==> config.mk <==
export PLATFORM = ihp-sg13g2
export DESIGN_NAME = c4_draw_scheduler
export DESIGN_NICKNAME = d
export VERILOG_FILES = /design/src/rtl/c4_draw_scheduler.sv
export SDC_FILE = /design/constraint.sdc
export NUM_CORES = 1
export LEC_CHECK = 0
export BUFFER_PORTS_ARGS = -buffer_cell sg13g2_buf_2
export CORE_UTILIZATION = 53
export CTS_CLUSTER_DIAMETER = 50
export DETAILED_ROUTE_END_ITERATION = 8
export GPL_TIMING_DRIVEN = 0
export PLACE_DENSITY = 0.78
export SLEW_MARGIN = 10
export SYNTH_ARGS = -nofsm -noshare
export SYNTH_HDL_FRONTEND = slang
export SYNTH_SLANG_ARGS = --single-unit
==> constraint.sdc <==
create_clock -name LCD_CLK -period 1.05 [get_ports LCD_CLK]
set_input_delay 0.0525 -clock LCD_CLK [delete_from_list [all_inputs] [get_ports LCD_CLK]]
set_output_delay 0.0525 -clock LCD_CLK [all_outputs]
set_load 0.05 [all_outputs]
==> src/rtl/c4_draw_scheduler.sv <==
// Connect Four tile-redraw scheduler: arbitrates a move FIFO and a latest-wins
// cursor slot onto a single LCD tile-draw engine, with inter-draw gap and watchdog.
module c4_draw_scheduler #(
  parameter int DEPTH     = 4,
  parameter int MAX_BURST = 2,
  parameter int TIMEOUT   = 4096,
  parameter int GAP       = 2
) (
  input  logic                       LCD_CLK,
  input  logic                       RESETN,
  input  logic                       MV_VALID,
  output logic                       MV_READY,
  input  logic [5:0]                 MV_POS,
  input  logic [1:0]                 MV_IMAGE,
  input  logic                       CUR_VALID,
  input  logic [5:0]                 CUR_POS,
  input  logic [1:0]                 CUR_IMAGE,
  output logic                       DRV_START,
  output logic [5:0]                 DRV_POS,
  output logic [1:0]                 DRV_IMAGE,
  input  logic                       DRV_DONE,
  input  logic                       ERR_CLR,
  output logic                       BUSY,
  output logic [$clog2(DEPTH+1)-1:0] FIFO_LEVEL,
  output logic                       TIMEOUT_ERR
);
  localparam int AW = (DEPTH > 1) ? $clog2(DEPTH) : 1;
  localparam int LW = $clog2(DEPTH + 1);
  localparam int WW = $clog2(TIMEOUT + 1);
  localparam int BW = $clog2(MAX_BURST + 1);
  localparam int GW = $clog2(GAP + 1);

  localparam logic [1:0] S_IDLE  = 2'd0;
  localparam logic [1:0] S_ISSUE = 2'd1;
  localparam logic [1:0] S_BUSY  = 2'd2;
  localparam logic [1:0] S_GAP   = 2'd3;

  logic [1:0]    state_q, state_d;
  logic [7:0]    mem_q [DEPTH];
  logic [7:0]    head_word;
  logic [AW-1:0] wr_q, wr_d, rd_q, rd_d;
  logic [LW-1:0] level_q, level_d;
  logic          cur_pend_q, cur_pend_d;
  logic [5:0]    cur_pos_q, cur_pos_d;
  logic [1:0]    cur_img_q, cur_img_d;
  logic [BW-1:0] burst_q, burst_d;
  logic [WW-1:0] wdog_q, wdog_d;
  logic [GW-1:0] gap_q, gap_d;
  logic          err_q, err_d;
  logic [5:0]    pos_q, pos_d;
  logic [1:0]    img_q, img_d;
  logic          push, fifo_empty, grant_mv, grant_cur, wd_expire;

  assign fifo_empty = (level_q == '0);
  assign MV_READY   = (level_q != LW'(DEPTH));
  assign push       = MV_VALID & MV_READY;
  assign head_word  = mem_q[rd_q];
  // DONE wins over a watchdog expiring in the same cycle
  assign wd_expire  = (state_q == S_BUSY) && !DRV_DONE && (wdog_q == WW'(TIMEOUT - 1));

  always_comb begin
    grant_mv  = 1'b0;
    grant_cur = 1'b0;
    if (state_q == S_IDLE) begin
      if (!fifo_empty && (!cur_pend_q || (burst_q < BW'(MAX_BURST)))) grant_mv = 1'b1;
      else if (cur_pend_q) grant_cur = 1'b1;
    end
  end

  always_comb begin
    wr_d    = push ? wr_q + AW'(1) : wr_q;
    rd_d    = grant_mv ? rd_q + AW'(1) : rd_q;
    level_d = level_q;
    case ({push, grant_mv})
      2'b10:   level_d = level_q + LW'(1);
      2'b01:   level_d = level_q - LW'(1);
      default: level_d = level_q;
    endcase
    // a coincident write survives the cursor grant, which takes the old value
    cur_pend_d = CUR_VALID ? 1'b1 : (grant_cur ? 1'b0 : cur_pend_q);
    cur_pos_d  = CUR_VALID ? CUR_POS : cur_pos_q;
    cur_img_d  = CUR_VALID ? CUR_IMAGE : cur_img_q;
  end

  always_comb begin
    state_d = state_q;
    wdog_d  = wdog_q;
    gap_d   = gap_q;
    pos_d   = pos_q;
    img_d   = img_q;
    burst_d = burst_q;
    err_d   = ERR_CLR ? 1'b0 : err_q;
    case (state_q)
      S_IDLE: begin
        if (grant_mv) begin
          pos_d   = head_word[7:2];
          img_d   = head_word[1:0];
          state_d = S_ISSUE;
          if (burst_q != BW'(MAX_BURST)) burst_d = burst_q + BW'(1);
        end else if (grant_cur) begin
          pos_d   = cur_pos_q;
          img_d   = cur_img_q;
          burst_d = '0;
          state_d = S_ISSUE;
        end
        if (fifo_empty) burst_d = '0;
      end
      S_ISSUE: begin
        state_d = S_BUSY;
        wdog_d  = '0;
      end
      S_BUSY: begin
        if (DRV_DONE || wd_expire) begin
          state_d = S_GAP;
          gap_d   = '0;
          if (wd_expire) err_d = 1'b1;
        end else begin
          wdog_d = wdog_q + WW'(1);
        end
      end
      default: begin
        if (gap_q == GW'(GAP - 1)) state_d = S_IDLE;
        else gap_d = gap_q + GW'(1);
      end
    endcase
  end

  // FIFO storage carries no reset; occupancy is governed by the pointers
  always_ff @(posedge LCD_CLK) begin
    if (push) mem_q[wr_q] <= {MV_POS, MV_IMAGE};
  end

  always_ff @(posedge LCD_CLK or negedge RESETN) begin
    if (!RESETN) begin
      state_q    <= S_IDLE;
      wr_q       <= '0;
      rd_q       <= '0;
      level_q    <= '0;
      cur_pend_q <= 1'b0;
      cur_pos_q  <= '0;
      cur_img_q  <= '0;
      burst_q    <= '0;
      wdog_q     <= '0;
      gap_q      <= '0;
      err_q      <= 1'b0;
      pos_q      <= '0;
      img_q      <= '0;
    end else begin
      state_q    <= state_d;
      wr_q       <= wr_d;
      rd_q       <= rd_d;
      level_q    <= level_d;
      cur_pend_q <= cur_pend_d;
      cur_pos_q  <= cur_pos_d;
      cur_img_q  <= cur_img_d;
      burst_q    <= burst_d;
      wdog_q     <= wdog_d;
      gap_q      <= gap_d;
      err_q      <= err_d;
      pos_q      <= pos_d;
      img_q      <= img_d;
    end
  end

  assign DRV_START   = (state_q == S_ISSUE);
  assign DRV_POS     = pos_q;
  assign DRV_IMAGE   = img_q;
  assign BUSY        = (state_q != S_IDLE);
  assign FIFO_LEVEL  = level_q;
  assign TIMEOUT_ERR = err_q;
endmodule

==> flow_summary.ini, run 1 <==
[min_path]
hold_path_startpoint = MV_VALID
worstHoldEndpoint = wr_q[1]
holdPathStages = 5
hold_class = input port to flip-flop

[setup_path]
crit_path_end_kind = flip-flop
crit_type = flip-flop to flip-flop
arrival_ns = 1.49
crit_fanout = 4
rr_startpoint = wdog_q[3]
ff2ff_path_depth = 8
r2r_setup_slack_ns = -0.22
reg2reg_to = wdog_q[9]
cp.required_ns = 1.27
startpoint_type = flip-flop

[power]
ir_drop_mv = 8.65
power.leakage_nw = 272
power.density_nw_per_um2 = 1340

[finish]
drive_gt1_share_pct = 30.4
antennaDiodeCount = 0
num-fill-cells = 460
nets = 521
final_util_pct = 75.9
multiInputGateArea_um2 = 2850
area_growth_pct = 40.2
seq_area_um2 = 3760

[place]
hpwl_um = 8320
numPortBuffers = 35
pre_cts_slack_ns = -0.543
globalplace.congestion = 0.477

[synth]
netlist_area_um2 = 6610
synth-seq-cells = 76
synthFlopType = dfrbpq_1
yosysSeqAreaShare_pct = 56.4
ys_warn_count = 1
synthCells = 314
synth.avg_cell_area_um2 = 21.0
synth_cell_types = 37

[timing]
setup_viol = 31
rsz0062_at_grt = true
finClkSkew_ns = 0.00372
fin_ws_ns = -0.221
worstMarginPinSlew_ns = 0.290
drv_fanout = 1
timing.fmax_mhz = 787
period_minus_slack_ns = 1.27
slew_violations = 0
slew_headroom_pct = 88.4
hold_viol = 0
min_period_over_period_pct = 121

[drt]
detail-route-antenna-nets = 0
vias = 3225
first_iter_violations = 305
viasPerCell = 6.32
firstDrtPassIters = 5
wirelength_um = 14400
drt-wirelength-per-cell_um = 28.3
drcViolationCount = 0

[die]
die-area_um2 = 21500
tapCellCount = 0
initial_core_util_pct = 54.1
die_h_um = 147
die_w_um = 147
rows = 29
core_um2 = 12200
io_pins = 37

[global_route]
grt_use_total_pct = 8.80
globalRouteOverflowTotal = 0
antenna_found_initial = 0
grt_pass1_vias = 3009
grt_max_degree = 17
grt_pass1_wl_um = 21100

[clock_network]
cts_root_buf = buf_4
cts_tree = built
htreeDepth = 4
cts.sinks = 76
path_clk_slew_ns = 0.03
numCtsBuffers = 17
cts_buffer_depth = 2
clk_latency_ns = 0.34

[flow_run]
drv_cap = 0

[run_status]
status = finished with violations
failed_checks = max-fanout violations, negative setup slack
-- cell families after synthesis --
group	share of synthesized area, %
AO/OA/AOI/OAI	7.52
XOR/XNOR	1.54
buffers and inverters	3.27
flip-flops	56.4
multiplexers	17.3
other	0.110
AND/OR/NAND/NOR	13.9
-- power breakdown --
part / switching [W] / internal, W / total (W)
Sequential: 0.000481 / 0.00547 / 0.00595
Clock: 0.000791 / 0.00126 / 0.00205
Combinational: 0.00202 / 0.00237 / 0.00439
Total: 0.00329 / 0.00909 / 0.0124
-- Yosys cell counts, types with 4 or more instances --
cell type	count	share of area, %
nor3_1	5	0.69
and2_1	6	0.82
dfrbpq_1	76	56
a21oi_1	26	3.6
nor4_1	8	1.3
xnor2_1	6	1.3
nand2_1	14	1.5
nand3_1	7	0.96
nand3b_1	6	1.2
nor2_1	19	2.1
o21ai_1	16	2.2
inv_1	13	1.1
mux4_1	8	4.6
buf_1	8	0.88
or2_1	4	0.55
mux2_1	45	12
nor2b_1	12	1.6
-- how the worst max path moves through the flow --
stage | from | to | slack [ns] | depth (start not counted)
2_1_floorplan | FIFO_LEVEL[1] | mem_q[0][0] | -0.1 | 5
3_3_place_gp | wdog_q[2] | gap_q[1] | -0.29 | 6
3_5_place_dp | wdog_q[1] | gap_q[1] | -0.54 | 7
4_1_cts | wdog_q[3] | wdog_q[10] | -0.14 | 7
5_1_grt | wdog_q[1] | wdog_q[8] | -0.27 | 8
6_report | wdog_q[3] | wdog_q[9] | -0.22 | 8
-- stage by stage --
stage	cell area, µm²	instances	total power, W	hold slack (ns)	setup TNS (ns)
floorplan	6910	345	0.00828	0.150	-1.24
global placement	7230	380	0.00896	0.241	-6.29
detailed placement	7370	399	0.00913	0.245	-12.96
CTS	8750	479	0.0118	0.0120	-1.61
global route	9260	510	0.0129	0.0169	-5.56
finish	9260	510	0.0124	0.0000104	-2.96
-- final cells by class --
cell class | instances | area share (%)
flip-flops and latches | 76 | 40.5
multi-input cells | 209 | 30.8
repair buffers | 141 | 18.5
clock buffers | 26 | 4.94
tie cells | 32 | 2.51
plain buffers | 8 | 1.43
inverters | 14 | 1.12
clock inverters | 4 | 0.235
-- registers in the layout, indices dropped and copies added, names as in the netlist, 3 cells and up --
name,flops
DRV_POS,6
wdog_q,13
cur_pos_q,6
FIFO_LEVEL,3
mem_q,32
-- critical path, cell delays in order (launching register included) --
cell and delay, ns:
dfrbpq_2 0.19, nand4_1 0.14, buf_2 0.13, buf_2 0.09, or2_2 0.16, buf_1 0.09
nor4_2 0.13, mux2_1 0.20, inv_1 0.03
-- timing repair --
action                                  CTS  global route
setup buffers                            38            40
pin swaps                                30            33
hold buffers                             18             0
gates resized for setup                  63            48
endpoints found under the hold margin    41             0
endpoints found under the setup margin   65            56
-- per-layer routing --
layer,wire length [µm],vias to the layer above,GRT usage [%]
Metal1,-,1547,-
Metal2,8290,1494,25.1
Metal3,5010,180,11.6
Metal4,1150,4,0.193
Metal5,8,-,0
-- cells in the final DEF, fill, tap and decap left out, types with 6 or more instances in the layout --
master          n
tiehi          32
nor2_1         14
and2_1          6
a21oi_1        10
nor2_2          6
inv_1          13
dfrbpq_2       18
buf_1          67
nand2_1        11
nand3_1         7
buf_8          29
nor2b_1         8
a21oi_2        18
xnor2_1         6
buf_2          49
mux4_1          8
nand3b_1        6
dlygate4sd3_1  18
o21ai_1        16
mux2_1         45
buf_16          7
dfrbpq_1       58
Note: power is estimated with default switching activity, not from simulation.
==> run 2: changes to the inputs <==
Settings changed: BUFFER_PORTS_ARGS -buffer_cell sg13g2_buf_2 to unset, CORE_UTILIZATION 53 to 61, DONT_BUFFER_PORTS set to 1, PLACE_DENSITY 0.78 to 0.81.
Clock period 1.05 ns to 1.2 ns, I/O delays scaled along.
==> flow_summary.ini, run 2 (synthesized netlist as in run 1, its figures left out) <==
[run_status]
status = finished with violations
failed_checks = max-fanout violations, negative setup slack

[min_path]
hold_path_startpoint = DRV_DONE
holdPathStages = 4
hold_class = input port to flip-flop

[clock_network]
clk_latency_ns = 0.34
cts.sinks = 76
htreeDepth = 4
cts_root_buf = buf_4
path_clk_slew_ns = 0.04
cts_buffer_depth = 2
numCtsBuffers = 17
cts_tree = built

[setup_path]
ff2ff_path_depth = 8
arrival_ns = 1.48
startpoint_type = flip-flop
cp-startpoint = wdog_q[0]
cpMostUsedCell = buf_2
cp_slowest_cell = mux2_1
cp_slowest_stage_delay_ns = 0.20
cp.required_ns = 1.42
crit_path_end_kind = flip-flop
rr_startpoint = wdog_q[0]
crit_fanout = 4
crit_chain = nand4_1 > buf_2 > buf_2 > or2_2 > buf_4 > nor4_2 > mux2_1 > inv_1
critPathBufInv = 4
cp.depth = 8
crit_type = flip-flop to flip-flop
r2r_setup_slack_ns = -0.06
cp_top_family = simple AND/OR/NAND/NOR gates

[die]
die_w_um = 139
initial_core_util_pct = 62.4
io_pins = 37
rows = 27
die-area_um2 = 19300
core_um2 = 10600
die_h_um = 139
tapCellCount = 0

[power]
power.leakage_nw = 208
combPwrFrac_pct = 28.9
switchingPower_w = 0.00277
pwr-share-clk_pct = 17.6
swShare_pct = 26.9
pwr-share-seq_pct = 53.5
p_int_w = 0.00756
ir_drop_mv = 10.5
power.density_nw_per_um2 = 1220

[finish]
num-fill-cells = 363
antennaDiodeCount = 0
layout_common_cells = dfrbpq_1, buf_1, mux2_1
largest_register = mem_q
stdcell_count = 450
multiInputGateArea_um2 = 2790
drive_gt1_share_pct = 20.7
final_util_pct = 80.2
top_regs = mem_q: 32 flops, wdog_q: 13 flops
largest_reg_flops = 32
nets = 460
area_growth_pct = 28.5
seq_area_um2 = 3750
final_common_cell = dfrbpq_1

[timing]
setup_viol = 12
worstMarginPinSlew_ns = 0.327
slew_headroom_pct = 87.0
slew_violations = 0
period_minus_slack_ns = 1.26
drv_fanout = 2
rsz0062_at_grt = true
holdWs_ns = 0.0439
min_period_over_period_pct = 105
hold_viol = 0
timing.fmax_mhz = 793
finClkSkew_ns = 0.0119
fin_ws_ns = -0.0605

[global_route]
grt_pass1_wl_um = 18900
globalRouteOverflowTotal = 0
grt_pass1_vias = 2892
grt_use_total_pct = 8.87
antenna_found_initial = 0
grt_max_degree = 45

[drt]
vias = 2953
drt-wirelength-per-cell_um = 29.7
firstDrtPassIters = 4
metal4_length_um = 1040
drt-metal2-wl_um = 7720
detail-route-antenna-nets = 0
first_iter_violations = 207
viasPerCell = 6.56
wl_metal3_um = 4610
drcViolationCount = 0
wirelength_um = 13400

[place]
globalplace.congestion = 0.467
hpwl_um = 7950
dp_cells = 356
numPortBuffers = 0
pre_cts_slack_ns = -0.531

[flow_run]
drv_cap = 0
run 2: cell types whose count changed in the layout (fill, tap and decap cells not counted), sizes merged:
cell and change:
buf -62, dlygate4sd3 +2
run 2: metrics by stage:
step	instance area [µm²]	total power, W	setup TNS (ns)
floorplan	6840	0.00719	0
global placement	6840	0.00759	-6.20
detailed placement	6920	0.00776	-11.93
CTS	8130	0.00988	-0.0358
global route	8490	0.0108	-1.69
finish	8490	0.0103	-0.232
run 2: power by group through the flow:
stage / combinational [W] / sequential, W / clock [W]
after floorplan: 0.00182 / 0.00538 / 0
after global placement: 0.00207 / 0.00551 / 0
after detailed placement: 0.00221 / 0.00555 / 0
after CTS: 0.00255 / 0.00552 / 0.00182
after global routing: 0.00320 / 0.00562 / 0.00195
final: 0.00298 / 0.00553 / 0.00182
run 2: area by class of cell:
cell class              count  share of cell area (%)
plain buffers               9                    1.45
clock buffers              27                    5.47
repair buffers             79                    11.7
clock inverters             4                   0.256
inverters                  14                    1.33
flip-flops and latches     76                    44.2
tie cells                  32                    2.74
multi-input cells         209                    32.9
run 2: repair_timing:
action                                  4_1_cts  5_1_grt
endpoints found under the setup margin       63       50
resized for setup                            37       34
gates cloned                                  0        0
hold buffers                                 19        2
setup buffers                                38       19
pin swaps                                    16       25
endpoints found under the hold margin        88       44
run 2: final timing paths:
| kind | endpoint |
|---|---|
| worst min-delay path | wdog_q[5] |
| worst max-delay path | wdog_q[9] |
| worst max register to register | wdog_q[9] |
| max in group asynchronous | burst_q[0] |
| worst min register to register | wdog_q[12] |
| min in group asynchronous | wdog_q[4] |
run 2: routing by layer:
layer / share of wire [%] / global-route usage, %
Metal5: 0 / 0
Metal4: 7.8 / 1.16
Metal3: 34 / 10.9
Metal2: 58 / 25.4
run 2: worst min-delay path, stage by stage:
cell and delay, ns:
buf_1 0.09, nor2_1 0.06, nand3_1 0.07, a221oi_1 0.07
==> run 3: changes to the inputs <==
Settings changed: RECOVER_POWER set to 100.
==> flow_summary.ini, run 3 (synthesized netlist as in run 1, its figures left out) <==
[finish]
final_area_um2 = 8450
stdcell_count = 450
largest_register = mem_q
drive_gt1_share_pct = 20.7
layout_common_cells = dfrbpq_1, buf_1, mux2_1
final_common_cell = dfrbpq_1
area_growth_pct = 28.0
antennaDiodeCount = 0
top_regs = mem_q: 32 flops, wdog_q: 13 flops
largest_reg_flops = 32
nets = 460

[setup_path]
crit_type = flip-flop to flip-flop
arrival_ns = 1.48
crit_fanout = 4
crit_path_end_kind = flip-flop
startpoint_type = flip-flop
cp.required_ns = 1.42

[global_route]
globalRouteOverflowTotal = 0
grt_max_degree = 45
grt_pass1_wl_um = 18900
antenna_found_initial = 0
grt_use_total_pct = 8.87
grt_pass1_vias = 2892

[power]
ir_drop_mv = 10.5
combPwrFrac_pct = 28.8
p_int_w = 0.00755
pwr-share-clk_pct = 17.7
switchingPower_w = 0.00278
power.leakage_nw = 209
power.density_nw_per_um2 = 1220
pwr-share-seq_pct = 53.5
swShare_pct = 26.9

[drt]
viasPerCell = 6.62
first_iter_violations = 227
detail-route-antenna-nets = 0
wirelength_um = 13400
drt-wirelength-per-cell_um = 29.7
drcViolationCount = 0
firstDrtPassIters = 4
vias = 2978

[die]
initial_core_util_pct = 62.4
die_w_um = 139
tapCellCount = 0
die-area_um2 = 19300
rows = 27
io_pins = 37
die_h_um = 139
core_um2 = 10600

[place]
globalplace.congestion = 0.467
hpwl_um = 7950
place_area_um2 = 6920
dp_cells = 356
numPortBuffers = 0

[timing]
fin_ws_ns = -0.0573
finClkSkew_ns = 0.0135
drv_fanout = 2
min_period_over_period_pct = 105
hold_viol = 0
slew_violations = 0
slew_headroom_pct = 75.2
setup_viol = 9
timing.fmax_mhz = 795
period_minus_slack_ns = 1.26
rsz0062_at_grt = true
worstMarginPinSlew_ns = 0.622

[clock_network]
clk_latency_ns = 0.34
cts_tree = built
cts.sinks = 76
cts_root_buf = buf_4
htreeDepth = 4
cts_buffer_depth = 2
path_clk_slew_ns = 0.04
numCtsBuffers = 17

[run_status]
failed_checks = max-fanout violations, negative setup slack
status = finished with violations

[min_path]
hold_class = input port to flip-flop

[flow_run]
drv_cap = 0
-- run 3: cell types whose count changed in the layout (fill, tap and decap cells not counted) --
cell    previous run  this run
buf_16             4         3
buf_2             11        12
-- run 3: power by group through the flow --
stage / Clock, W / Sequential [W] / Combinational (W)
final: 0.00183 / 0.00553 / 0.00298
after global routing: 0.00195 / 0.00562 / 0.00320
after CTS: 0.00182 / 0.00552 / 0.00255
after detailed placement: 0 / 0.00555 / 0.00221
after global placement: 0 / 0.00551 / 0.00207
after floorplan: 0 / 0.00538 / 0.00182
-- run 3: metal layers --
metal	up-vias	GRT usage, %	wire length (µm)
Metal3	137	10.9	4600
Metal1	1426	-	-
Metal4	0	1.16	988
Metal2	1415	25.4	7770
Metal5	-	0	0
-- run 3: path summary, 6_finish.rpt --
kind                                     to  slack (ns)  cells after the start      start
worst max register to register    wdog_q[9]       -0.06                      8  wdog_q[0]
worst min-delay path              wdog_q[5]        0.04                      4   DRV_DONE
max in group asynchronous         wdog_q[3]        0.33                      2     RESETN
worst max-delay path              wdog_q[9]       -0.06                      8  wdog_q[0]
worst min register to register     gap_q[1]        0.31                      2   gap_q[1]
min in group asynchronous       TIMEOUT_ERR        0.81                      2     RESETN
-- run 3: critical path, cell delays in order (launching register included) --
cell and delay [ns]:
dfrbpq_2 0.19, nand4_1 0.13, buf_2 0.13, buf_2 0.08, or2_2 0.15, buf_4 0.10
nor4_2 0.11, mux2_1 0.20, inv_1 0.04
-- run 3: metrics by stage --
| step | util [%] | setup WS (ns) | power [W] | hold slack, ns | setup TNS [ns] |
|---|---|---|---|---|---|
| 2_1_floorplan | - | 0.0109 | 0.00719 | 0.157 | 0 |
| 3_3_place_gp | 64.7 | -0.202 | 0.00759 | 0.178 | -6.20 |
| 3_5_place_dp | 65.4 | -0.531 | 0.00776 | 0.178 | -11.93 |
| 4_1_cts | 76.8 | -0.0258 | 0.00988 | -0.170 | -0.0358 |
| 5_1_grt | 79.9 | -0.0942 | 0.0108 | 0.0342 | -1.69 |
| 6_report | 79.9 | -0.0573 | 0.0103 | 0.0392 | -0.197 |
-- run 3: cell type report --
class / instances / area, µm²
Buffer: 9 / 123
Clock buffer: 27 / 464
Clock inverter: 4 / 21.8
Fill cell: 367 / 2130
Inverter: 14 / 112
Multi-Input combinational cell: 209 / 2790
Sequential cell: 76 / 3750
Tie cell: 32 / 232
Timing Repair Buffer: 79 / 958
-- run 3: timing repair --
item                                    CTS  global route
endpoints found under the setup margin   63            50
hold buffers                             19             2
hold endpoints to repair                 88            44
setup buffers                            38            19
pin swaps                                16            25
gates resized for setup                  37            34
